`config.mk`:
```
export PLATFORM = asap7
export DESIGN_NAME = rf_wb_arbiter_flat
export DESIGN_NICKNAME = d
export VERILOG_FILES = /design/src/rtl/rf_wb_arbiter_if.sv /design/src/rtl/rf_wb_arbiter.sv /design/src/flat_wrapper.sv
export SDC_FILE = /design/constraint.sdc
export NUM_CORES = 1
export LEC_CHECK = 0
export BUFFER_PORTS_ARGS = -buffer_cell BUFx3_ASAP7_75t_R
export CAP_MARGIN = 25
export CORE_UTILIZATION = 51
export CORNER = BC
export CTS_CLUSTER_SIZE = 14
export DETAILED_ROUTE_END_ITERATION = 6
export GPL_TIMING_DRIVEN = 0
export PLACE_DENSITY_LB_ADDON = 0.05
export SLEW_MARGIN = 15
export SYNTH_ARGS = -nofsm -noshare
export SYNTH_HDL_FRONTEND = slang
export SYNTH_SLANG_ARGS = --single-unit
```
`constraint.sdc`:
```
# times in ps, capacitances in fF
create_clock -name clk -period 180 [get_ports clk]
set_input_delay 9 -clock clk [delete_from_list [all_inputs] [get_ports clk]]
set_output_delay 9 -clock clk [all_outputs]
set_load 1 [all_outputs]
```
`src/rtl/rf_wb_arbiter_if.sv`:
```
// Bus bundle between the register-file write arbiter and its neighbours:
// pipeline writeback, the multi-cycle unit, the hazard unit and the regfile port.
interface rf_wb_arbiter_if #(
    parameter int DEPTH = 2
);
    localparam int CW = $clog2(DEPTH) + 1;

    logic          a_we;
    logic [4:0]    a_reg;
    logic [31:0]   a_data;
    logic          b_valid;
    logic [4:0]    b_reg;
    logic [31:0]   b_data;
    logic          b_ready;
    logic          sb_set;
    logic [4:0]    sb_reg;
    logic [4:0]    rs_addr;
    logic [4:0]    rt_addr;
    logic          rs_busy;
    logic          rt_busy;
    logic          RegWrite;
    logic [4:0]    W_reg;
    logic [31:0]   W_data;
    logic          pipe_stall;
    logic [CW-1:0] fifo_count;

    modport slave (
        input  a_we, a_reg, a_data, b_valid, b_reg, b_data,
               sb_set, sb_reg, rs_addr, rt_addr,
        output b_ready, rs_busy, rt_busy, RegWrite, W_reg, W_data,
               pipe_stall, fifo_count
    );

    modport master (
        output a_we, a_reg, a_data, b_valid, b_reg, b_data,
               sb_set, sb_reg, rs_addr, rt_addr,
        input  b_ready, rs_busy, rt_busy, RegWrite, W_reg, W_data,
               pipe_stall, fifo_count
    );
endinterface

```
`src/rtl/rf_wb_arbiter.sv`:
```
// Register-file write-port arbiter: pipeline writeback wins, multi-cycle results queue and drain
// on idle cycles, with a busy scoreboard. Define RF_ARB_BYPASS_EN to let B write an idle port directly.
module rf_wb_arbiter #(
    parameter int DEPTH    = 2,
    parameter int MAX_WAIT = 4
) (
    input logic            clk,
    input logic            rst_n,
    rf_wb_arbiter_if.slave bus
);
    localparam int PW = $clog2(DEPTH);
    localparam int CW = PW + 1;
    localparam int WW = $clog2(MAX_WAIT + 1);
    localparam logic [CW-1:0] FULL_CNT = CW'(DEPTH);
    localparam logic [WW-1:0] WAIT_LIM = WW'(MAX_WAIT);

    logic [4:0]    q_reg  [DEPTH];
    logic [31:0]   q_data [DEPTH];
    logic [PW-1:0] rd_ptr, wr_ptr;
    logic [CW-1:0] count, count_nx;
    logic [31:0]   busy, busy_nx, set_mask, clr_mask;
    logic [WW-1:0] wait_cnt, wait_nx;
    logic          stall, stall_nx;
    logic          empty, full, b_fire, push, pop, byp, b_commit;
    logic          sel_vld;
    logic [4:0]    sel_reg;
    logic [31:0]   sel_data;

    always_comb begin
        empty  = (count == '0);
        full   = (count == FULL_CNT);
        b_fire = bus.b_valid && rst_n && !full;
`ifdef RF_ARB_BYPASS_EN
        byp = rst_n && empty && !bus.a_we && bus.b_valid;
`else
        byp = 1'b0;
`endif
        pop  = rst_n && !bus.a_we && !empty;
        // Register-0 results complete the handshake but never occupy a slot.
        push = b_fire && (bus.b_reg != 5'd0) && !byp;

        sel_vld  = 1'b0;
        sel_reg  = 5'd0;
        sel_data = 32'd0;
        if (bus.a_we) begin
            sel_vld  = 1'b1;
            sel_reg  = bus.a_reg;
            sel_data = bus.a_data;
        end else if (!empty) begin
            sel_vld  = 1'b1;
            sel_reg  = q_reg[rd_ptr];
            sel_data = q_data[rd_ptr];
        end else if (byp) begin
            sel_vld  = 1'b1;
            sel_reg  = bus.b_reg;
            sel_data = bus.b_data;
        end

        // Only port-B commits retire scoreboard entries; a same-cycle set overrides the clear.
        b_commit = pop || byp;
        clr_mask = b_commit ? (32'd1 << sel_reg) : 32'd0;
        set_mask = (bus.sb_set && bus.sb_reg != 5'd0) ? (32'd1 << bus.sb_reg) : 32'd0;
        busy_nx  = (busy & ~clr_mask) | set_mask;

        count_nx = count + CW'(push) - CW'(pop);

        wait_nx = '0;
        if (!empty && bus.a_we)
            wait_nx = (wait_cnt == WAIT_LIM) ? wait_cnt : wait_cnt + WW'(1);

        stall_nx = (count_nx == FULL_CNT) || (wait_nx == WAIT_LIM);
    end

    assign bus.b_ready    = rst_n && !full;
    assign bus.RegWrite   = rst_n && sel_vld && (sel_reg != 5'd0);
    assign bus.W_reg      = rst_n ? sel_reg : 5'd0;
    assign bus.W_data     = rst_n ? sel_data : 32'd0;
    assign bus.rs_busy    = busy[bus.rs_addr];
    assign bus.rt_busy    = busy[bus.rt_addr];
    assign bus.fifo_count = count;
    assign bus.pipe_stall = stall;

    always_ff @(posedge clk or negedge rst_n) begin
        if (!rst_n) begin
            rd_ptr   <= '0;
            wr_ptr   <= '0;
            count    <= '0;
            busy     <= '0;
            wait_cnt <= '0;
            stall    <= 1'b0;
        end else begin
            if (push) wr_ptr <= wr_ptr + PW'(1);
            if (pop)  rd_ptr <= rd_ptr + PW'(1);
            count    <= count_nx;
            busy     <= busy_nx;
            wait_cnt <= wait_nx;
            stall    <= stall_nx;
        end
    end

    // Payload storage carries no reset; the cleared pointers make stale slots unreachable.
    always_ff @(posedge clk) begin
        if (push) begin
            q_reg[wr_ptr]  <= bus.b_reg;
            q_data[wr_ptr] <= bus.b_data;
        end
    end
endmodule

```
`src/flat_wrapper.sv`:
```
// flat-port wrapper written by rule: the top's interface ports become plain ports
module rf_wb_arbiter_flat 
#(
    parameter int DEPTH    = 2,
    parameter int MAX_WAIT = 4
)
  (clk, rst_n, bus_a_we, bus_a_reg, bus_a_data, bus_b_valid, bus_b_reg, bus_b_data, bus_sb_set, bus_sb_reg, bus_rs_addr, bus_rt_addr, bus_b_ready, bus_rs_busy, bus_rt_busy, bus_RegWrite, bus_W_reg, bus_W_data, bus_pipe_stall, bus_fifo_count);
  rf_wb_arbiter_if #(.DEPTH(DEPTH)) bus_i ();
  input logic clk;
  input logic rst_n;
  input wire logic [$bits(bus_i.a_we)-1:0] bus_a_we;
  input wire logic [$bits(bus_i.a_reg)-1:0] bus_a_reg;
  input wire logic [$bits(bus_i.a_data)-1:0] bus_a_data;
  input wire logic [$bits(bus_i.b_valid)-1:0] bus_b_valid;
  input wire logic [$bits(bus_i.b_reg)-1:0] bus_b_reg;
  input wire logic [$bits(bus_i.b_data)-1:0] bus_b_data;
  input wire logic [$bits(bus_i.sb_set)-1:0] bus_sb_set;
  input wire logic [$bits(bus_i.sb_reg)-1:0] bus_sb_reg;
  input wire logic [$bits(bus_i.rs_addr)-1:0] bus_rs_addr;
  input wire logic [$bits(bus_i.rt_addr)-1:0] bus_rt_addr;
  output wire logic [$bits(bus_i.b_ready)-1:0] bus_b_ready;
  output wire logic [$bits(bus_i.rs_busy)-1:0] bus_rs_busy;
  output wire logic [$bits(bus_i.rt_busy)-1:0] bus_rt_busy;
  output wire logic [$bits(bus_i.RegWrite)-1:0] bus_RegWrite;
  output wire logic [$bits(bus_i.W_reg)-1:0] bus_W_reg;
  output wire logic [$bits(bus_i.W_data)-1:0] bus_W_data;
  output wire logic [$bits(bus_i.pipe_stall)-1:0] bus_pipe_stall;
  output wire logic [$bits(bus_i.fifo_count)-1:0] bus_fifo_count;
  assign bus_i.a_we = bus_a_we;
  assign bus_i.a_reg = bus_a_reg;
  assign bus_i.a_data = bus_a_data;
  assign bus_i.b_valid = bus_b_valid;
  assign bus_i.b_reg = bus_b_reg;
  assign bus_i.b_data = bus_b_data;
  assign bus_i.sb_set = bus_sb_set;
  assign bus_i.sb_reg = bus_sb_reg;
  assign bus_i.rs_addr = bus_rs_addr;
  assign bus_i.rt_addr = bus_rt_addr;
  assign bus_b_ready = bus_i.b_ready;
  assign bus_rs_busy = bus_i.rs_busy;
  assign bus_rt_busy = bus_i.rt_busy;
  assign bus_RegWrite = bus_i.RegWrite;
  assign bus_W_reg = bus_i.W_reg;
  assign bus_W_data = bus_i.W_data;
  assign bus_pipe_stall = bus_i.pipe_stall;
  assign bus_fifo_count = bus_i.fifo_count;
  rf_wb_arbiter #(.DEPTH(DEPTH), .MAX_WAIT(MAX_WAIT)) u_core (.clk(clk), .rst_n(rst_n), .bus(bus_i));
endmodule
```
`asap7_excerpts/config.mk`:
```
# From asap7/config.mk (excerpt)
# The design's config.mk overrides what is set with ?=.
export DONT_USE_CELLS          = *x1p*_ASAP7* *xp*_ASAP7*
export DONT_USE_CELLS          += SDF* ICG*
export PLACE_DENSITY ?= 0.60
export MIN_ROUTING_LAYER       ?= M2
export MIN_CLK_ROUTING_LAYER   ?= M4
export MAX_ROUTING_LAYER       ?= M7
```
`asap7_excerpts/tech.lef`:
```
# From asap7/lef/asap7_tech_1x_201209.lef (excerpt)
LAYER M1
  TYPE ROUTING ;
  DIRECTION VERTICAL ;
  PITCH 0.036 ;
  WIDTH 0.018 ;
END M1
LAYER M2
  TYPE ROUTING ;
  DIRECTION HORIZONTAL ;
  WIDTH 0.018 ;
  PITCH 0.045 0.036 ;
END M2
LAYER M3
  TYPE ROUTING ;
  DIRECTION VERTICAL ;
  PITCH 0.036 ;
  WIDTH 0.018 ;
END M3
LAYER M4
  TYPE ROUTING ;
  DIRECTION HORIZONTAL ;
  PITCH 0.048 ;
  WIDTH 0.024 ;
END M4
LAYER M5
  TYPE ROUTING ;
  DIRECTION VERTICAL ;
  PITCH 0.048 ;
  WIDTH 0.024 ;
END M5
LAYER M6
  TYPE ROUTING ;
  DIRECTION HORIZONTAL ;
  PITCH 0.064 ;
  WIDTH 0.032 ;
END M6
LAYER M7
  TYPE ROUTING ;
  DIRECTION VERTICAL ;
  PITCH 0.064 ;
  WIDTH 0.032 ;
  TYPE ROUTING ;
  DIRECTION VERTICAL ;
END M7
# From asap7/lef/asap7sc7p5t_28_R_1x_220121a.lef (excerpt)
SITE asap7sc7p5t
  CLASS CORE ;
  SIZE 0.054 BY 0.270 ;
END asap7sc7p5t
```
`asap7_excerpts/setRC.tcl`:
```
# From asap7/setRC.tcl (excerpt)
# kohm/um and fF/um, for estimates until the routed wires are extracted.
set_layer_rc -layer M2 -resistance 4.62311E-02 -capacitance 1.84542E-01
set_layer_rc -layer M3 -resistance 3.63251E-02 -capacitance 1.53955E-01
set_layer_rc -layer M4 -resistance 2.03083E-02 -capacitance 1.89434E-01
set_layer_rc -layer M5 -resistance 1.93005E-02 -capacitance 1.71593E-01
set_layer_rc -layer M6 -resistance 1.18619E-02 -capacitance 1.76146E-01
set_layer_rc -layer M7 -resistance 1.25311E-02 -capacitance 1.47030E-01
set_wire_rc -signal -resistance 3.23151E-02 -capacitance 1.73323E-01
set_wire_rc -clock -resistance 5.13971E-02 -capacitance 1.44549E-01
```
`asap7_excerpts/cells.lib`:
```
/* An excerpt, not the whole library; the values are those that the flow read. It holds, for a
   selection of cell families, the type with the most total area after synthesis of the first run.
   It also covers part of the worst setup path after layout of the first run. Some of that path's
   arcs have their delay table, with only the index points near the path's slews and loads. Units
   and nominal conditions, the same in each file, are given once. Everything else is left out. */
/* asap7/lib/NLDM/asap7sc7p5t_AO_RVT_FF_nldm_211120.lib.gz */
library (asap7sc7p5t_AO_RVT_FF_nldm_211120) {
  delay_model : table_lookup;
  capacitive_load_unit (1,ff);
  leakage_power_unit : "1pW";
  time_unit : "1ps";
  voltage_unit : "1V";
  input_threshold_pct_fall : 50;
  input_threshold_pct_rise : 50;
  nom_temperature : 0;
  nom_voltage : 0.77;
  output_threshold_pct_fall : 50;
  output_threshold_pct_rise : 50;
  slew_lower_threshold_pct_fall : 10;
  slew_lower_threshold_pct_rise : 10;
  slew_upper_threshold_pct_fall : 90;
  slew_upper_threshold_pct_rise : 90;
  operating_conditions (PVT_0P77V_0C) {
    process : 1;
    temperature : 0;
    voltage : 0.77;
  }
  lu_table_template (delay_template_7x7_x1) {
    variable_1 : input_net_transition;
    variable_2 : total_output_net_capacitance;
  }
  cell (AO21x1_ASAP7_75t_R) {
    area : 0.08748;
    leakage_power () {
      value : 82.0151;
    }
    pin (Y) {
      direction : output;
      function : "(A1 * A2) + (B)";
      max_capacitance : 46.08;
      timing () {
        related_pin : "A2";
        timing_sense : positive_unate;
        timing_type : combinational;
        cell_fall (delay_template_7x7_x1) {
          index_1 ("10, 20");
          index_2 ("0.72, 1.44, 2.88");
          values ( \
            "14.8948, 17.0571, 20.8193", \
            "17.4909, 19.6835, 23.4778" \
          );
        }
      }
    }
    pin (A1) {
      direction : input;
      capacitance : 0.620008;
    }
    pin (A2) {
      direction : input;
      capacitance : 0.634173;
    }
    pin (B) {
      direction : input;
      capacitance : 0.634463;
    }
  }
}
/* asap7/lib/NLDM/asap7sc7p5t_INVBUF_RVT_FF_nldm_220122.lib.gz */
library (asap7sc7p5t_INVBUF_RVT_FF_nldm_211120) {
  lu_table_template (delay_template_7x7_x1) {
    variable_1 : input_net_transition;
    variable_2 : total_output_net_capacitance;
  }
  cell (BUFx6f_ASAP7_75t_R) {
    area : 0.1458;
    pin (Y) {
      direction : output;
      function : "A";
      max_capacitance : 184.32;
      timing () {
        related_pin : "A";
        timing_sense : positive_unate;
        timing_type : combinational;
        cell_fall (delay_template_7x7_x1) {
          index_1 ("10, 20, 40");
          index_2 ("2.88, 5.76");
          values ( \
            "13.3651, 14.9841", \
            "16.4406, 18.0847", \
            "20.8547, 22.59" \
          );
        }
      }
    }
    pin (A) {
      direction : input;
      capacitance : 1.33316;
    }
  }
}
/* asap7/lib/NLDM/asap7sc7p5t_OA_RVT_FF_nldm_211120.lib.gz */
library (asap7sc7p5t_OA_RVT_FF_nldm_211120) {
  lu_table_template (delay_template_7x7_x1) {
    variable_1 : input_net_transition;
    variable_2 : total_output_net_capacitance;
  }
  cell (OA211x2_ASAP7_75t_R) {
    area : 0.11664;
    pin (Y) {
      direction : output;
      function : "(A1 * B * C) + (A2 * B * C)";
      max_capacitance : 92.16;
      timing () {
        related_pin : "A2";
        timing_sense : positive_unate;
        timing_type : combinational;
        cell_fall (delay_template_7x7_x1) {
          index_1 ("5, 10, 20");
          index_2 ("1.44, 2.88");
          values ( \
            "22.2619, 25.0591", \
            "23.5575, 26.3436", \
            "26.6167, 29.4031" \
          );
        }
      }
    }
    pin (A1) {
      direction : input;
      capacitance : 0.541166;
    }
    pin (A2) {
      direction : input;
      capacitance : 0.570419;
    }
    pin (B) {
      direction : input;
      capacitance : 0.437017;
    }
    pin (C) {
      direction : input;
      capacitance : 0.447261;
    }
  }
}
/* asap7/lib/NLDM/asap7sc7p5t_SIMPLE_RVT_FF_nldm_211120.lib.gz */
library (asap7sc7p5t_SIMPLE_RVT_FF_nldm_250407) {
  lu_table_template (delay_template_7x7) {
    variable_1 : input_net_transition;
    variable_2 : total_output_net_capacitance;
  }
  cell (NAND2x1_ASAP7_75t_R) {
    area : 0.08748;
    cell_leakage_power : 73.0228;
    leakage_power () {
      value : 73.0228;
    }
    pin (Y) {
      direction : output;
      function : "(!A) + (!B)";
      max_capacitance : 46.08;
    }
    pin (A) {
      direction : input;
      capacitance : 1.07898;
    }
    pin (B) {
      direction : input;
      capacitance : 1.08055;
    }
  }
  cell (NOR2x1_ASAP7_75t_R) {
    area : 0.08748;
    cell_leakage_power : 45.8729;
    leakage_power () {
      value : 45.8729;
    }
    pin (Y) {
      direction : output;
      function : "(!A * !B)";
      max_capacitance : 46.08;
    }
    pin (A) {
      direction : input;
      capacitance : 1.08944;
    }
    pin (B) {
      direction : input;
      capacitance : 1.10419;
    }
  }
  cell (OR2x2_ASAP7_75t_R) {
    area : 0.08748;
    pin (Y) {
      direction : output;
      function : "(A) + (B)";
      max_capacitance : 92.16;
      timing () {
        related_pin : "B";
        timing_sense : positive_unate;
        timing_type : combinational;
        cell_fall (delay_template_7x7) {
          index_1 ("10, 20, 40");
          index_2 ("1.44, 2.88, 5.76");
          values ( \
            "17.7157, 20.1673, 24.2669", \
            "20.7449, 23.1828, 27.2918", \
            "25.3558, 27.8826, 32.067" \
          );
        }
      }
    }
    pin (A) {
      direction : input;
      capacitance : 0.574119;
    }
    pin (B) {
      direction : input;
      capacitance : 0.572042;
    }
  }
  cell (OR4x1_ASAP7_75t_R) {
    area : 0.10206;
    pin (Y) {
      direction : output;
      function : "(A) + (B) + (C) + (D)";
      max_capacitance : 46.08;
      timing () {
        related_pin : "A";
        timing_sense : positive_unate;
        timing_type : combinational;
        cell_fall (delay_template_7x7) {
          index_1 ("5, 10");
          index_2 ("0.72, 1.44, 2.88, 5.76");
          values ( \
            "21.6998, 24.5747, 29.284, 37.2037", \
            "22.7491, 25.6279, 30.3266, 38.2458" \
          );
        }
      }
    }
    pin (A) {
      direction : input;
      capacitance : 0.65693;
    }
    pin (B) {
      direction : input;
      capacitance : 0.613645;
    }
    pin (C) {
      direction : input;
      capacitance : 0.612334;
    }
    pin (D) {
      direction : input;
      capacitance : 0.630443;
    }
  }
}
/* asap7/lib/NLDM/asap7sc7p5t_SEQ_RVT_FF_nldm_220123.lib */
library (asap7sc7p5t_SEQ_RVT_FF_nldm_220123) {
  lu_table_template (delay_template_7x7) {
    variable_1 : input_net_transition;
    variable_2 : total_output_net_capacitance;
  }
  cell (DFFASRHQNx1_ASAP7_75t_R) {
    area : 0.37908;
    pin (QN) {
      direction : output;
      function : "IQN";
      max_capacitance : 46.08;
      timing () {
        related_pin : "CLK";
        timing_sense : non_unate;
        timing_type : rising_edge;
        cell_fall (delay_template_7x7) {
          index_1 ("5, 10, 20");
          index_2 ("0.72, 1.44, 2.88");
          values ( \
            "36.5224, 40.4407, 46.7566", \
            "38.0546, 41.9779, 48.2945", \
            "40.8568, 44.7739, 51.0991" \
          );
        }
      }
    }
    pin (CLK) {
      direction : input;
      capacitance : 0.503152;
    }
    pin (D) {
      direction : input;
      capacitance : 0.623429;
    }
    pin (RESETN) {
      direction : input;
      capacitance : 0.802909;
    }
    pin (SETN) {
      direction : input;
      capacitance : 1.16446;
    }
    ff (IQN,IQNN) {
      clear : "!SETN";
      clocked_on : "CLK";
      next_state : "!D";
      preset : "!RESETN";
    }
  }
  cell (DFFHQNx1_ASAP7_75t_R) {
    area : 0.2916;
    leakage_power () {
      value : 150.698;
    }
    pin (QN) {
      direction : output;
      function : "IQN";
      max_capacitance : 46.08;
    }
    pin (CLK) {
      direction : input;
      capacitance : 0.52201;
    }
    pin (D) {
      direction : input;
      capacitance : 0.62135;
    }
    ff (IQN,IQNN) {
      clocked_on : "CLK";
      next_state : "!D";
    }
  }
}
```
## Word level (Yosys, flattened, before mapping)

Memories as Yosys holds them, arrays and structs flattened.
Cells that the tools add are included.

- ROM bits: 0
- Memories kept: 2
- Logic and storage cells: 60
- Output and inout bits: 44
- Memory bits (writable): 74
- Flip-flop bits (word level): 40
- Latch bits: 0
- Input port bits: 94

Memories:

| memory | words | width | rd ports | clocked after memory_dff | wr ports | line | source |
|---|---|---|---|---|---|---|---|
| u_core.q_data | 2 | 32 | 1 | 0 | 1 | rf_wb_arbiter.sv:18 | `logic [31:0] q_data [DEPTH];` |
| u_core.q_reg | 2 | 5 | 1 | 0 | 1 | rf_wb_arbiter.sv:17 | `logic [4:0] q_reg [DEPTH];` |

- Divide/modulo/power cells: 0
- Add/sub/neg operators: 5
- Equality and inequality tests: 4
- Shifts and indexed selects: 2
- Reductions and logical operators: 18
- Mux-type cells: 18
- Bitwise gates (word level): 3
- Multiply operators: 0
- $lt $le $gt $ge: 2

Operator list:

| kind | count |
|---|---|
| 32-bit two-way mux | 5 |
| 1-bit by 5-bit left shift with 32-bit output (first input constant) | 2 |
| 32-bit bitwise AND | 1 |
| 32-bit NOT | 1 |
| 32-bit OR | 1 |
| 5-bit two-way mux | 3 |
| 5-bit nonzero test | 3 |
| 5-bit by 6-bit less-than comparator with 1-bit output (second input constant) | 2 |
| 1-bit binary-select mux with 5-bit select | 2 |
| 1-bit logical AND | 10 |
| 3-bit == test (second input constant) | 2 |
| 1-bit two-way mux | 6 |
| 3-bit two-way mux | 2 |
| 2-bit == test (second input constant) | 2 |
| 3-bit by 1-bit adder with 3-bit output (second input constant) | 1 |
| 1-bit logical NOT | 3 |
| 1-bit adder (second input constant) | 2 |
| 2-bit by 1-bit adder with 2-bit output | 1 |
| 2-bit logical NOT | 1 |
| 2-bit by 1-bit subtractor with 2-bit output | 1 |
| 1-bit logical OR | 1 |

## Depth between registers and ports, before layout

Gate-level depths: netlist of the first run.

- Depth in word-level cells: 8
- Mapped depth: 9
- Mapped depth without buffers: 5

## Worst setup path before layout of the first run

Ideal clock, no wire load.

- Path kind: register to output
- From: reg u_core.count[0] (netlist: u_core.bus.fifo_count[0])
- To: out bus_RegWrite
- Arrival: 187.4 ps
- Data required time: 171.0 ps
- Cell stages (with the launch flop): 8
- Path slack: -16.4 ps
- Path buffers: 2
- Path through: DFFASRHQNx1 > BUFx6f > AOI21x1 > OA211x2 > OR2x2 > BUFx6f > OR4x1 > AO21x1

- Longest elaborated chain between the ends: 5
- Elaborated cells between the ends (all ways): 8
- Classes of those cells: 4 x mux; 4 x reduce/logical

RTL lines:

| item | line | source |
|---|---|---|
| from (decl) | rf_wb_arbiter.sv:20 | `logic [CW-1:0] count, count_nx;` |
| from (signal assigned) | rf_wb_arbiter.sv:94 | `count <= count_nx;` |
| 2-bit logical NOT (*) | rf_wb_arbiter.sv:30 | `empty = (count == '0);` |
| 5-bit two-way mux or 1-bit two-way mux (tied branches) | rf_wb_arbiter.sv:49 | `end else if (!empty) begin` |
| 5-bit two-way mux or 1-bit two-way mux (tied branches) | rf_wb_arbiter.sv:45 | `if (bus.a_we) begin` |
| 5-bit nonzero test or 1-bit logical AND (tied branches) | rf_wb_arbiter.sv:75 | `assign bus.RegWrite = rst_n && sel_vld && (sel_reg != 5'd0);` |
| 1-bit logical AND (*) | rf_wb_arbiter.sv:75 |  |
| to (decl) | flat_wrapper.sv:24 | `output wire logic [$bits(bus_i.RegWrite)-1:0] bus_RegWrite;` |

Mark *: on every way between the ends. The rest lies on a longest branch, timed or not.

## Worst setup path after layout of the first run

- From: reg u_core.rd_ptr
- To: out bus_RegWrite

- Longest elaborated chain between the ends: 5

RTL lines:

| item | line | source |
|---|---|---|
| from (decl) | rf_wb_arbiter.sv:19 | `logic [PW-1:0] rd_ptr, wr_ptr;` |
| from (signal assigned) | rf_wb_arbiter.sv:93 | `if (pop) rd_ptr <= rd_ptr + PW'(1);` |
| memory read 2 x 5 bit | -- |  |
| 5-bit two-way mux | rf_wb_arbiter.sv:49 |  |
| 5-bit two-way mux | rf_wb_arbiter.sv:45 |  |
| 5-bit nonzero test | rf_wb_arbiter.sv:75 |  |
| 1-bit logical AND | rf_wb_arbiter.sv:75 |  |

Every way passes these cells.

## Cells and area after synthesis of the first run, for the excerpt's cell types

Instances and area:

| cell | count | total area (µm²) |
|---|---|---|
| DFFHQNx1 | 74 | 21.578 |
| DFFASRHQNx1 | 40 | 15.163 |
| NAND2x1 | 115 | 10.060 |
| AO21x1 | 79 | 6.911 |
| NOR2x1 | 72 | 6.299 |
| OA211x2 | 36 | 4.199 |
| BUFx6f | 6 | 0.875 |
| OR2x2 | 5 | 0.437 |
| OR4x1 | 3 | 0.306 |
| types not in the excerpt (28) | 292 | 28.329 |
| all cells | 722 | 94.158 |

## Cell delays on the worst setup path of the routed design of the first run

With extracted wires. A load is pins plus wire; the timer also models wire resistance, so a delay can differ from the table's value at that load.

- Path kind: register to output
- Launch clock arrival: 60.4 ps

Arc by arc:

| cell | timing arc | edge in and out | input wire delay (ps) | slew at the input (ps) | fanout | load (fF) | cell delay (ps) | output arrival (ps) |
|---|---|---|---|---|---|---|---|---|
| DFFASRHQNx1 | CLK -> QN | rise -> fall | 0.0 | 10.3 | 1 | 0.75 | 38.3 | 98.6 |
| BUFx3 | A -> Y | fall -> fall | 0.0 | 14.3 | 6 | 6.40 | 19.6 | 118.2 |
| BUFx6f | A -> Y | fall -> fall | 0.9 | 14.9 | 3 | 2.91 | 14.8 | 134.0 |
| OA211x2 | A2 -> Y | fall -> fall | 0.3 | 6.1 | 2 | 1.60 | 22.8 | 157.1 |
| OR2x2 | B -> Y | fall -> fall | 0.1 | 11.5 | 2 | 2.28 | 19.5 | 176.7 |
| BUFx6f | A -> Y | fall -> fall | 0.3 | 10.4 | 2 | 1.60 | 12.7 | 189.7 |
| OR4x1 | A -> Y | fall -> fall | 0.1 | 4.7 | 2 | 2.55 | 28.0 | 217.8 |
| AO21x1 | A2 -> Y | fall -> fall | 0.3 | 19.7 | 1 | 0.87 | 17.8 | 236.0 |
| BUFx3 | A -> Y | fall -> fall | 0.1 | 8.2 | 1 | 1.15 | 12.9 | 248.9 |

- Arrival: 249.0 ps
- Data required time: 171.0 ps
- Path slack: -78.0 ps

==> results of run 1 <==
-- cells by family (layout without fill, tap and decap cells) --
logic type | count (synthesis) | in the layout
AO/OA/AOI/OAI | 205 | 205
flip-flops | 114 | 114
other | 1 | 40
buffers and inverters | 102 | 494
AND/OR/NAND/NOR | 294 | 295
XOR/XNOR | 6 | 6
-- worst max-delay path, delay by kind of cell, from the launching register on --
kind	cells	cell delay, ps
buffers and inverters	4	60
AOI/OAI and AO/OA	2	41
DFF	1	38
and+or+nand+nor	2	48
-- Yosys cell counts (all sizes together) (2+ instances only) --
cell type and number:
AO211 2, DFFASRHQN 40, AO32 7, OAI22 15, DFFHQN 74, XNOR2 5, AND5 2, INV 47
AOI21 4, AND2 20, BUF 55, AO21 79, AO33 32, OA211 36, OR5 2, AOI211 2
NAND2 115, AND3 23, OR4 3, OAI21 11, OR2 5, NOR2 72, OR3 33, AND4 18
OA21 10, AO22 5
-- power by group --
group | internal [W] | switching (W)
logic | 0.00171 | 0.00129
registers | 0.00173 | 0.000513
clock network | 0.000733 | 0.000429
total | 0.00417 | 0.00223
-- metrics by stage --
stage                     utilization [%]  area (µm²)
after floorplan                         -        97.5
after global placement               61.2         112
after detailed placement             61.2         112
after CTS                            77.3         142
after global routing                 78.8         144
final                                78.8         144
-- routing by layer --
metal / global-route usage, % / part of all wire, % / wire length (µm)
M7: 0 / 0 / 0
M3: 31.7 / 55 / 1580
M6: 0 / 0 / 0
M4: 3.19 / 9.2 / 266
M2: 28.3 / 32 / 926
M5: 4.92 / 3.9 / 112
-- area by class of cell --
| type | count | area, µm² | area share [%] |
|---|---|---|---|
| multi-input combinational | 506 | 55.4 | 38.4 |
| sequential | 114 | 36.7 | 25.5 |
| timing repair buffer | 361 | 32.3 | 22.4 |
| buffer | 54 | 7.70 | 5.34 |
| clock buffer | 25 | 4.68 | 3.25 |
| tap | 100 | 2.92 | 2.02 |
| inverter | 47 | 2.14 | 1.49 |
| tie | 40 | 1.75 | 1.21 |
| clock inverter | 7 | 0.539 | 0.374 |
-- cell usage in the layout, fill, tap and decap left out, types with 3 or more instances in the layout --
| cell | instances |
|---|---|
| AND4x1 | 18 |
| NOR2x2 | 65 |
| NAND2x2 | 3 |
| OR4x1 | 3 |
| XNOR2x2 | 5 |
| AO32x1 | 7 |
| AOI21x1 | 4 |
| DFFASRHQNx1 | 40 |
| OA211x2 | 36 |
| AO22x2 | 3 |
| OR3x1 | 33 |
| AND3x4 | 4 |
| AND3x1 | 18 |
| AO33x2 | 32 |
| AO21x1 | 78 |
| NAND2x1 | 112 |
| BUFx2 | 199 |
| BUFx10 | 16 |
| TIEHIx1 | 40 |
| INVx3 | 6 |
| OAI22x1 | 15 |
| OA21x2 | 10 |
| OAI21x1 | 11 |
| BUFx3 | 160 |
| DFFHQNx1 | 74 |
| BUFx12 | 4 |
| BUFx4f | 4 |
| INVx1 | 45 |
| BUFx12f | 28 |
| OR2x2 | 5 |
| AND2x2 | 18 |
| BUFx6f | 27 |
| NOR2x1 | 7 |
-- how the worst min path moves through the flow --
stage / to / slack [ps] / from
3_3_place_gp: u_core.q_data[1][25]$_DFFE_PP_ / 24 / bus_b_data[25]
5_1_grt: u_core.busy[19]$_DFF_PN0_ / 1 / bus_sb_reg[3]
6_report: u_core.busy[19]$_DFF_PN0_ / 2 / bus_sb_reg[3]
4_1_cts: u_core.busy[19]$_DFF_PN0_ / 0.4 / bus_sb_reg[3]
2_1_floorplan: u_core.bus.fifo_count[0]$_DFF_PN0_ / -8 / rst_n
3_5_place_dp: u_core.q_data[0][28]$_DFFE_PP_ / 24 / bus_b_data[28]
-- what timing repair did --
item                       4_1_cts  5_1_grt
setup buffers                   28       12
resized for setup              146       34
pin swaps                       35       13
hold endpoints to repair       145        0
gates cloned                    14        4
setup endpoints to repair      143      152
hold buffers                   173        0
==> results.md, run 1 <==
- # DRC: 0
- Largest family of logic cells by synthesized area: simple AND/OR/NAND/NOR gates
- Outcome: finished, violations left
- Worst Reg-to-Reg Cells: 10
- Post-synth top area cell: DFFHQNx1
- VDD IR max: 13500 µV
- Max_cap viols: 0
- Clock sink count: between 100 and 150
- Capturing point of the worst reg2reg path: u_core.busy[2]$_DFF_PN0_
- Post-synthesis average cell area: 0.130 µm²
- Total congestion overflow: 0
- WL/cell: between 2 and 2.5 µm
- Startpoint Class: flop
- Core area: 183 µm²
- Total number of vias: around 9000
- CP Cell Sequence: BUFx3 -> BUFx6f -> OA211x2 -> OR2x2 -> BUFx6f -> OR4x1 -> AO21x1 -> BUFx3
- Cell row count: 50
- Slowest Stage Delay on Critical Path: 38 ps
- Buffers on Ports: 133
- Req. time, crit path: between 150 and 200 ps
- Fin worst setup slack: -78.0 ps
- Die Area: 243 µm²
- XOR/XNOR share of the synthesized area: 1.02%
- Max FFs per register: 64
- Vias/cell: 7.21
- Area growth from synthesis to layout: 53.1%
- Synth Flop Type: DFFHQNx1
- Dpl cells: just under 1000
- Seq cells post-synth: 114
- Tot Pwr: 0.00640 W
- Skew-Pair Late Insertion Delay: 61 ps
- Largest net degree at the start of global routing: 41
- Placer Congestion: 0.578
- Hold Slack: 2.41 ps
- Leak: 95.9 nW
- Initial drt markers: 242
- Antenna diodes: 0
- Final WL: approximately 2900 µm
- Area of the mapped netlist: approximately 94 µm²
- Synth async-reset ratio: 35.1%
- Final setup fails: between 100 and 150
- FF-to-FF setup slack: -41 ps
- Share of layout cells above drive strength 1: a little under three fifths
- Reg2Reg Launch Point: u_core.bus.fifo_count[0]$_DFF_PN0_
- Min-Delay Path Depth: 5
- Non-Filler Instances: 1254
- Die W: 15.6 µm
- Simple-gate share of the synthesized area: 27.8%
- Adder-cell share of the synthesized area: 0%
- Crit path capture type: primary output
- CTS tree: built
- DPL Wire Length: between 1500 and 2000 µm
- First-pass GRT wire length: 4380 µm
- Area share of the largest cell type after synthesis: 22.9%
- Min cycle time layout: 258 ps
- Power density over the cells: roughly 44000 mW/mm²
- IO Count: around 140
- Hold Path Class: input port to flop
- Compound-Gate Fraction of Synth Area: roughly a quarter
- Slew HR: 52.7%
- Setup CP Type: flop to primary output
- Main area contributors after synthesis: DFFHQNx1 23%, DFFASRHQNx1 16%, NAND2x1 11%
- Total CTS buffers: 17
- Drt pass-1 iters: 4
- TNS Setup: -4788 ps
- Crit path to: bus_RegWrite
- RSZ-0062 raised after global routing: yes
- # fillers: 777
- Clock tree buffer depth: 2
- Final Hold Fails: 0
- Register area share after synthesis: 39.0%
- Ys Warns: 1
- Failing checks: negative setup slack
- Worst-margin pin slew: 151 ps
- Post-Place Worst Slack: -41.6 ps
- Vias in the first global route: 8665
- Library cells used by synthesis: 37
- Crit path from: u_core.rd_ptr$_DFFE_PN0P_
- Die height: 15.6 µm
- Fin nets: 1235
- Fmax: 3880 MHz
- Worst-path clk slew: ~12 ps
- Total GRT Usage: 14.1%
- H-tree Lvls: 4
- Final Cycle Share: 143%
- Synth Instances: 722
- Slowest CP cell: DFFASRHQNx1
- Worst Skew: 4.05 ps
- Routed Antenna Nets: 0
- Max Slew Vio Count: 0
- Root buffer cell: BUFx4
- Crit path arrival time: between 200 and 250 ps
- Initial Util: between 50 and 60%
- Crit-path max FO: 6
Power figures use the tool's default switching activity.
==> inputs of run 2 (changes only) <==
--- a/config.mk
+++ b/config.mk
@@ -13,6 +13,7 @@
 export DETAILED_ROUTE_END_ITERATION = 6
 export GPL_TIMING_DRIVEN = 0
 export PLACE_DENSITY_LB_ADDON = 0.05
+export RECOVER_POWER = 50
 export SLEW_MARGIN = 15
 export SYNTH_ARGS = -nofsm -noshare
 export SYNTH_HDL_FRONTEND = slang
==> constraint.sdc (replaced) <==
# times in ps, capacitances in fF
create_clock -name clk -period 180 [get_ports clk]
set_input_delay 9 -clock clk [delete_from_list [all_inputs] [get_ports clk]]
set_output_delay 9 -clock clk [all_outputs]
set_load 10 [all_outputs]
==> run 2 against run 1 <==
The run ends with negative hold slack, negative setup slack unresolved. First-iteration DRC count increased by 9.5%. Register-to-register slack worse by 35 ps. Clock skew shrank 0.23 ps. Combinational power grew 21%. Sequential share of layout area shrank 0.83 points. Sequential power hardly changed. Routed wire length rose by 5.0%.
==> results.md, run 2 (synthesis results as in run 1) <==
- Total GRT Usage: 14.3% (+0.19 points)
- Fmax: 3630 MHz (-6.3%)
- Worst Skew: 3.81 ps (-0.235 ps)
- WL/cell: 2.38 µm (+3.7%)
- Crit-path max FO: 6 (unchanged)
- Root buffer cell: BUFx4
- CTS tree: built
- Clock sink count: 114 (unchanged)
- # DRC: 0 (unchanged)
- Buffers on Ports: 133 (unchanged)
- Core area: 183 µm² (unchanged)
- Antenna diodes: 0 (unchanged)
- VDD IR max: 17200 µV (+28%)
- Leak: 101 nW (+5.3%)
- Final Util: 81.4% (+2.7 points)
- M3 Routed Length: 1590 µm (+1.0%)
- Vias/cell: 7.34 (+1.8%)
- Largest net degree at the start of global routing: 41 (unchanged)
- Initial drt markers: 265 (+9.5%)
- Cell row count: 50 (unchanged)
- H-tree Lvls: 4 (unchanged)
- Final Hold Fails: 1 (+1)
- WL M2: 964 µm (+4.1%)
- Crit path arrival time: 266 ps (+17 ps)
- Min cycle time layout: 275 ps (+17.4 ps)
- Max layer used: M5
- Die Area: 243 µm² (unchanged)
- First-pass GRT wire length: 4430 µm (+1.3%)
- IO Count: 138 (unchanged)
- Fin worst setup slack: -95.4 ps (-17.4 ps)
- Routed Antenna Nets: 0 (unchanged)
- Die W: 15.6 µm (unchanged)
- RSZ-0062 raised after global routing: yes
- Die height: 15.6 µm (unchanged)
- Hold Path Class: input port to async pin
- DPL Wire Length: 1790 µm (about the same)
- Placer Congestion: 0.605 (+4.8%)
- Hold Slack: -0.295 ps (-2.70 ps)
- Area growth from synthesis to layout: 58.3%
- Total CTS buffers: 17 (unchanged)
- Tot Pwr: 0.00699 W (+9.2%)
- Drt pass-1 iters: 4 (unchanged)
- Power density over the cells: 46900 mW/mm² (+5.7%)
- Max FFs per register: 64 (unchanged)
- Final WL: 3030 µm (+5.0%)
- Clock tree buffer depth: 2 (unchanged)
- Fin nets: 1251 (+1.3%)
- Failing checks: negative hold slack, negative setup slack
- Most frequent cells in the layout: 196 x BUFx2, 123 x BUFx3, 112 x NAND2x1
- Setup CP Type: flop to primary output
- DR WL M4: 359 µm (+35%)
- Max_cap viols: 0 (unchanged)
- Crit path capture type: primary output
- Final Cycle Share: 153% (+9.7 points)
- Worst-path clk slew: 12 ps (about the same)
- Worst-margin pin slew: 136 ps (-15.9 ps)
- Share of layout cells above drive strength 1: 55.2% (-0.16 points)
- Initial Util: 51.5% (unchanged)
- Vias in the first global route: 8854 (+2.2%)
- Total number of vias: 9322 (+3.1%)
- Most common cell after layout, fill and taps aside: BUFx2
- Req. time, crit path: 171 ps (about the same)
- Max Slew Vio Count: 0 (unchanged)
- Slew HR: 57.6% (+5.0 points)
- Final setup fails: 157 (+6.1%)
- Outcome: finished, violations left
- Startpoint Class: flop
- # fillers: 704 (-9.4%)
- Total congestion overflow: 0 (unchanged)
- Skew-Pair Late Insertion Delay: 62 ps (about the same)
-- run 2: worst paths after layout --
kind | startpoint | endpoint | cells past startpoint | slack [ps]
setup / recovery | u_core.rd_ptr$_DFFE_PN0P_ | bus_RegWrite | 8 | -95
hold / removal | rst_n | u_core.busy[15]$_DFF_PN0_ | 3 | -0.3
setup reg to reg | u_core.bus.fifo_count[0]$_DFF_PN0_ | u_core.q_reg[0][3]$_DFFE_PP_ | 14 | -76
hold reg to reg | u_core.busy[4]$_DFF_PN0_ | u_core.busy[4]$_DFF_PN0_ | 1 | 41
max in group asynchronous | rst_n | u_core.rd_ptr$_DFFE_PN0P_ | 3 | 145
min in group clk | bus_sb_reg[2] | u_core.busy[28]$_DFF_PN0_ | 5 | 1
-- run 2: power breakdown --
part | internal (W) | total (W) | switching, W
clock network | 0.000638 | 0.00113 | 0.000493
logic | 0.00197 | 0.00364 | 0.00167
registers | 0.00173 | 0.00222 | 0.000498
total | 0.00434 | 0.00699 | 0.00266
-- run 2: worst max-delay path, stage by stage, from the launching register on --
cell and delay [ps]:
DFFASRHQNx1 44, BUFx6f 19, BUFx6f 13, OA211x2 25
OR2x2 21, BUFx6f 13, OR4x1 31, AO21x2 21
BUFx6f 16
-- run 2: routing by layer --
layer / vias to the layer above / track usage, %
M2: 4987 / 29.6
M1: 3394 / -
M6: 0 / 0
M3: 823 / 31.5
M7: - / 0
M4: 118 / 4.36
M5: 0 / 3.72
-- run 2: layout make-up --
cell class / count / area (µm²) / share of cell area [%]
multi-input cells: 506 / 54.9 / 36.8
clock inverters: 12 / 1.41 / 0.949
plain buffers: 54 / 8.15 / 5.47
tie cells: 40 / 1.75 / 1.17
inverters: 47 / 2.26 / 1.52
clock buffers: 20 / 3.83 / 2.57
repair buffers: 377 / 37.1 / 24.9
flip-flops and latches: 114 / 36.7 / 24.7
well taps: 100 / 2.92 / 1.96
-- run 2: what timing repair did --
action	in CTS	in global routing
resized for setup	169	136
pin swaps	15	18
endpoints found under the setup margin	141	154
endpoints found under the hold margin	145	1
gates cloned	14	4
hold buffers	174	1
setup buffers	25	31
-- run 2: stage by stage --
stage | setup TNS [ps] | instances | setup slack, ps | hold slack, ps | cell area (µm²)
after CTS | -5093 | 1238 | -90.4 | 0.0708 | 139
after global placement | -4072 | 994 | -53.6 | 24.3 | 111
final | -9473 | 1270 | -95.4 | -0.295 | 149
after floorplan | -1640 | 761 | -29.2 | -7.90 | 96.6
after detailed placement | -4236 | 994 | -53.0 | 24.5 | 111
after global routing | -10270 | 1270 | -104 | 0.397 | 149
==> inputs of run 3 (changes only) <==
--- a/config.mk
+++ b/config.mk
@@ -7,13 +7,14 @@
 export LEC_CHECK = 0
 export BUFFER_PORTS_ARGS = -buffer_cell BUFx3_ASAP7_75t_R
 export CAP_MARGIN = 25
-export CORE_UTILIZATION = 51
+export CORE_UTILIZATION = 57
 export CORNER = BC
 export CTS_CLUSTER_SIZE = 14
 export DETAILED_ROUTE_END_ITERATION = 6
 export GPL_TIMING_DRIVEN = 0
 export PLACE_DENSITY_LB_ADDON = 0.05
 export RECOVER_POWER = 50
+export REMOVE_ABC_BUFFERS = 1
 export SLEW_MARGIN = 15
 export SYNTH_ARGS = -nofsm -noshare
 export SYNTH_HDL_FRONTEND = slang
==> constraint.sdc (replaced) <==
# times in ps, capacitances in fF
create_clock -name clk -period 300 [get_ports clk]
set_input_delay 15 -clock clk [delete_from_list [all_inputs] [get_ports clk]]
set_output_delay 15 -clock clk [all_outputs]
set_load 10 [all_outputs]
==> run 3 against run 2 <==
The run now ends clean. Via count decreased by 8.7%. Critical path depth up 1. Sequential cell count did not move. Utilization down 3.3 points. Highest routed layer is now M7. Routed wire length shrank 21%. Register-to-register slack better by 82 ps. Count of clock-buffer cells in the layout grew 4. Final area down 15%. Die area decreased by 9.2%. Clock skew decreased by 0.60 ps. Clock power decreased by 39%. Sequential power down 42%.
==> results.md, run 3 (synthesis results as in run 1) <==
- H-tree Lvls: 4 (unchanged)
- Worst-margin pin slew: 120 ps (-15.6 ps)
- Tot Pwr: 0.00365 W (-48%)
- TNS Setup: 0 ps (+9473 ps)
- VDD IR max: 8290 µV (-52%)
- Skew-Pair Late Insertion Delay: 61 ps (-2 ps)
- Setup CP Type: flop to flop
- Drt pass-1 iters: 4 (unchanged)
- Outcome: finished clean
- Initial Util: 58.0% (+6.5 points)
- Placer Congestion: 0.615 (+1.6%)
- Final Cycle Share: 98.0%
- Crit path to: u_core.q_data[0][5]$_DFFE_PP_
- Crit path capture type: flop
- Buffers on Ports: 137 (+3.0%)
- Max FFs per register: 64 (unchanged)
- Req. time, crit path: 355 ps (+184 ps)
- Vias in the first global route: 8022 (-9.4%)
- Clock sink count: 114 (unchanged)
- DPL Wire Length: 1570 µm (-12%)
- Die height: 14.9 µm (-4.7%)
- # DRC: 0 (unchanged)
- Clock tree buffer depth: 2 (unchanged)
- Total CTS buffers: 17 (unchanged)
- Worst Skew: 3.21 ps (-0.600 ps)
- Max_cap viols: 0 (unchanged)
- Vias/cell: 7.34 (about the same)
- Total congestion overflow: 0 (unchanged)
- Leak: 77.8 nW (-23%)
- WL/cell: 2.06 µm (-14%)
- Most common cell after layout, fill and taps aside: BUFx2
- Crit path from: u_core.bus.fifo_count[1]$_DFF_PN0_
- Fin nets: 1148 (-8.2%)
- Crit-path max FO: 31 (+25)
- Worst-path clk slew: 11 ps (about the same)
- Total GRT Usage: 13.2% (-1.1 points)
- Routed Antenna Nets: 0 (unchanged)
- Worst Reg-to-Reg Cells: 9 (-5)
- Final WL: 2390 µm (-21%)
- Area growth from synthesis to layout: 34.8%
- Min cycle time layout: 294 ps
- Root buffer cell: BUFx4
- Share of layout cells above drive strength 1: 44.7% (-10 points)
- Post-Place Worst Slack: -64.9 ps (-12.0 ps)
- Crit path arrival time: 349 ps (+83 ps)
- Fin worst setup slack: 5.92 ps (+101 ps)
- Power density over the cells: 28700 mW/mm² (-39%)
- IO Count: 138 (unchanged)
- Most frequent cells in the layout: 184 x BUFx2, 139 x BUFx3, 115 x NAND2x1
- Fmax: 3400 MHz
- Largest net degree at the start of global routing: 45 (+9.8%)
- Cell row count: 47 (-6.0%)
- Initial drt markers: 276 (+4.2%)
- FF-to-FF setup slack: 6 ps (+82 ps)
- Die W: 14.9 µm (-4.7%)
- Max Slew Vio Count: 0 (unchanged)
- Die Area: 221 µm² (-9.2%)
- Core area: 162 µm² (-11%)
- Capturing point of the worst reg2reg path: u_core.q_data[0][5]$_DFFE_PP_
- CTS tree: built
- Startpoint Class: flop
- Antenna diodes: 0 (unchanged)
- Slew HR: 62.5% (+4.9 points)
- Total number of vias: 8513 (-8.7%)
- First-pass GRT wire length: 3820 µm (-14%)
- RSZ-0062 raised after global routing: no
- Final setup fails: 0 (-100%)
- Final Hold Fails: 0 (-1)
- Hold Path Class: input port to flop
- Reg2Reg Launch Point: u_core.bus.fifo_count[1]$_DFF_PN0_
-- run 3: cell count changes in the layout (fill, tap and decap cells not counted), moves of 5 or more --
| cell | delta |
|---|---|
| BUFx12f | -34 |
| BUFx16f | +5 |
| BUFx2 | -12 |
| BUFx3 | +16 |
| BUFx6f | -72 |
| INVx5 | -5 |
| INVx6 | -5 |
| NOR2x1 | +51 |
| NOR2x2 | -51 |
-- run 3: repair_timing --
| action | CTS | global route |
|---|---|---|
| endpoints found under the hold margin | 127 | 0 |
| hold buffers | 176 | 0 |
| setup endpoints to repair | 66 | 1 |
| resized for setup | 4 | 3 |
| setup buffers | 7 | 1 |
| pin swaps | 1 | 1 |
-- run 3: through the flow --
step | area [µm²] | std cells | hold WS (ps) | utilization [%]
floorplan | 91.1 | 706 | -1.90 | -
global placement | 106 | 937 | 30.3 | 65.2
detailed placement | 108 | 945 | 30.6 | 66.5
CTS | 127 | 1159 | 0.0415 | 78.0
global route | 127 | 1160 | 0.109 | 78.2
finish | 127 | 1160 | 0.616 | 78.2
-- run 3: worst min path at each step --
| stage | from | end | cells after the start |
|---|---|---|---|
| finish | bus_sb_reg[2] | u_core.busy[31]$_DFF_PN0_ | 5 |
| floorplan | rst_n | u_core.bus.fifo_count[0]$_DFF_PN0_ | 0 |
| global placement | bus_b_data[22] | u_core.q_data[1][22]$_DFFE_PP_ | 2 |
| global route | bus_b_data[30] | u_core.q_data[0][30]$_DFFE_PP_ | 5 |
| CTS | bus_sb_reg[2] | u_core.busy[6]$_DFF_PN0_ | 5 |
| detailed placement | bus_b_data[9] | u_core.q_data[1][9]$_DFFE_PP_ | 2 |
-- run 3: worst max-delay path, stage by stage (launching register included) --
cell and delay, ps:
DFFASRHQNx1 46, BUFx2 18, BUFx2 21, OA211x2 33, AND3x2 50, BUFx16f 28, BUFx16f 24, NOR2x1 12
AO21x1 16, BUFx2 13
-- run 3: layer usage --
metal  global-route usage, %  share of wire [%]  vias to the layer above  wire length, µm
M3                      27.6                 52                      711             1230
M4                      4.49                 11                      114              264
M2                      27.3                 33                     4497              785
M7                         0              0.042                        -                1
M6                         0                  0                        2                0
M5                      4.71                4.4                        2              104
M1                         -                  -                     3187                -
-- run 3: layout make-up --
cell class | instances | area, µm²
fill | 764 | 35.5
clock buffer | 24 | 4.65
inverter | 47 | 2.38
tap | 94 | 2.74
clock inverter | 7 | 0.539
sequential | 114 | 36.7
tie | 40 | 1.75
timing repair buffer | 329 | 27.5
multi-input combinational | 505 | 50.6
-- run 3: report_power, final --
| part | leakage [nW] | total, W | internal [W] | switching (W) |
|---|---|---|---|---|
| clock | 4.76 | 0.000692 | 0.000440 | 0.000252 |
| sequential | 16.4 | 0.00128 | 0.00104 | 0.000247 |
| combinational | 56.6 | 0.00167 | 0.000816 | 0.000856 |
| total | 77.8 | 0.00365 | 0.00229 | 0.00135 |
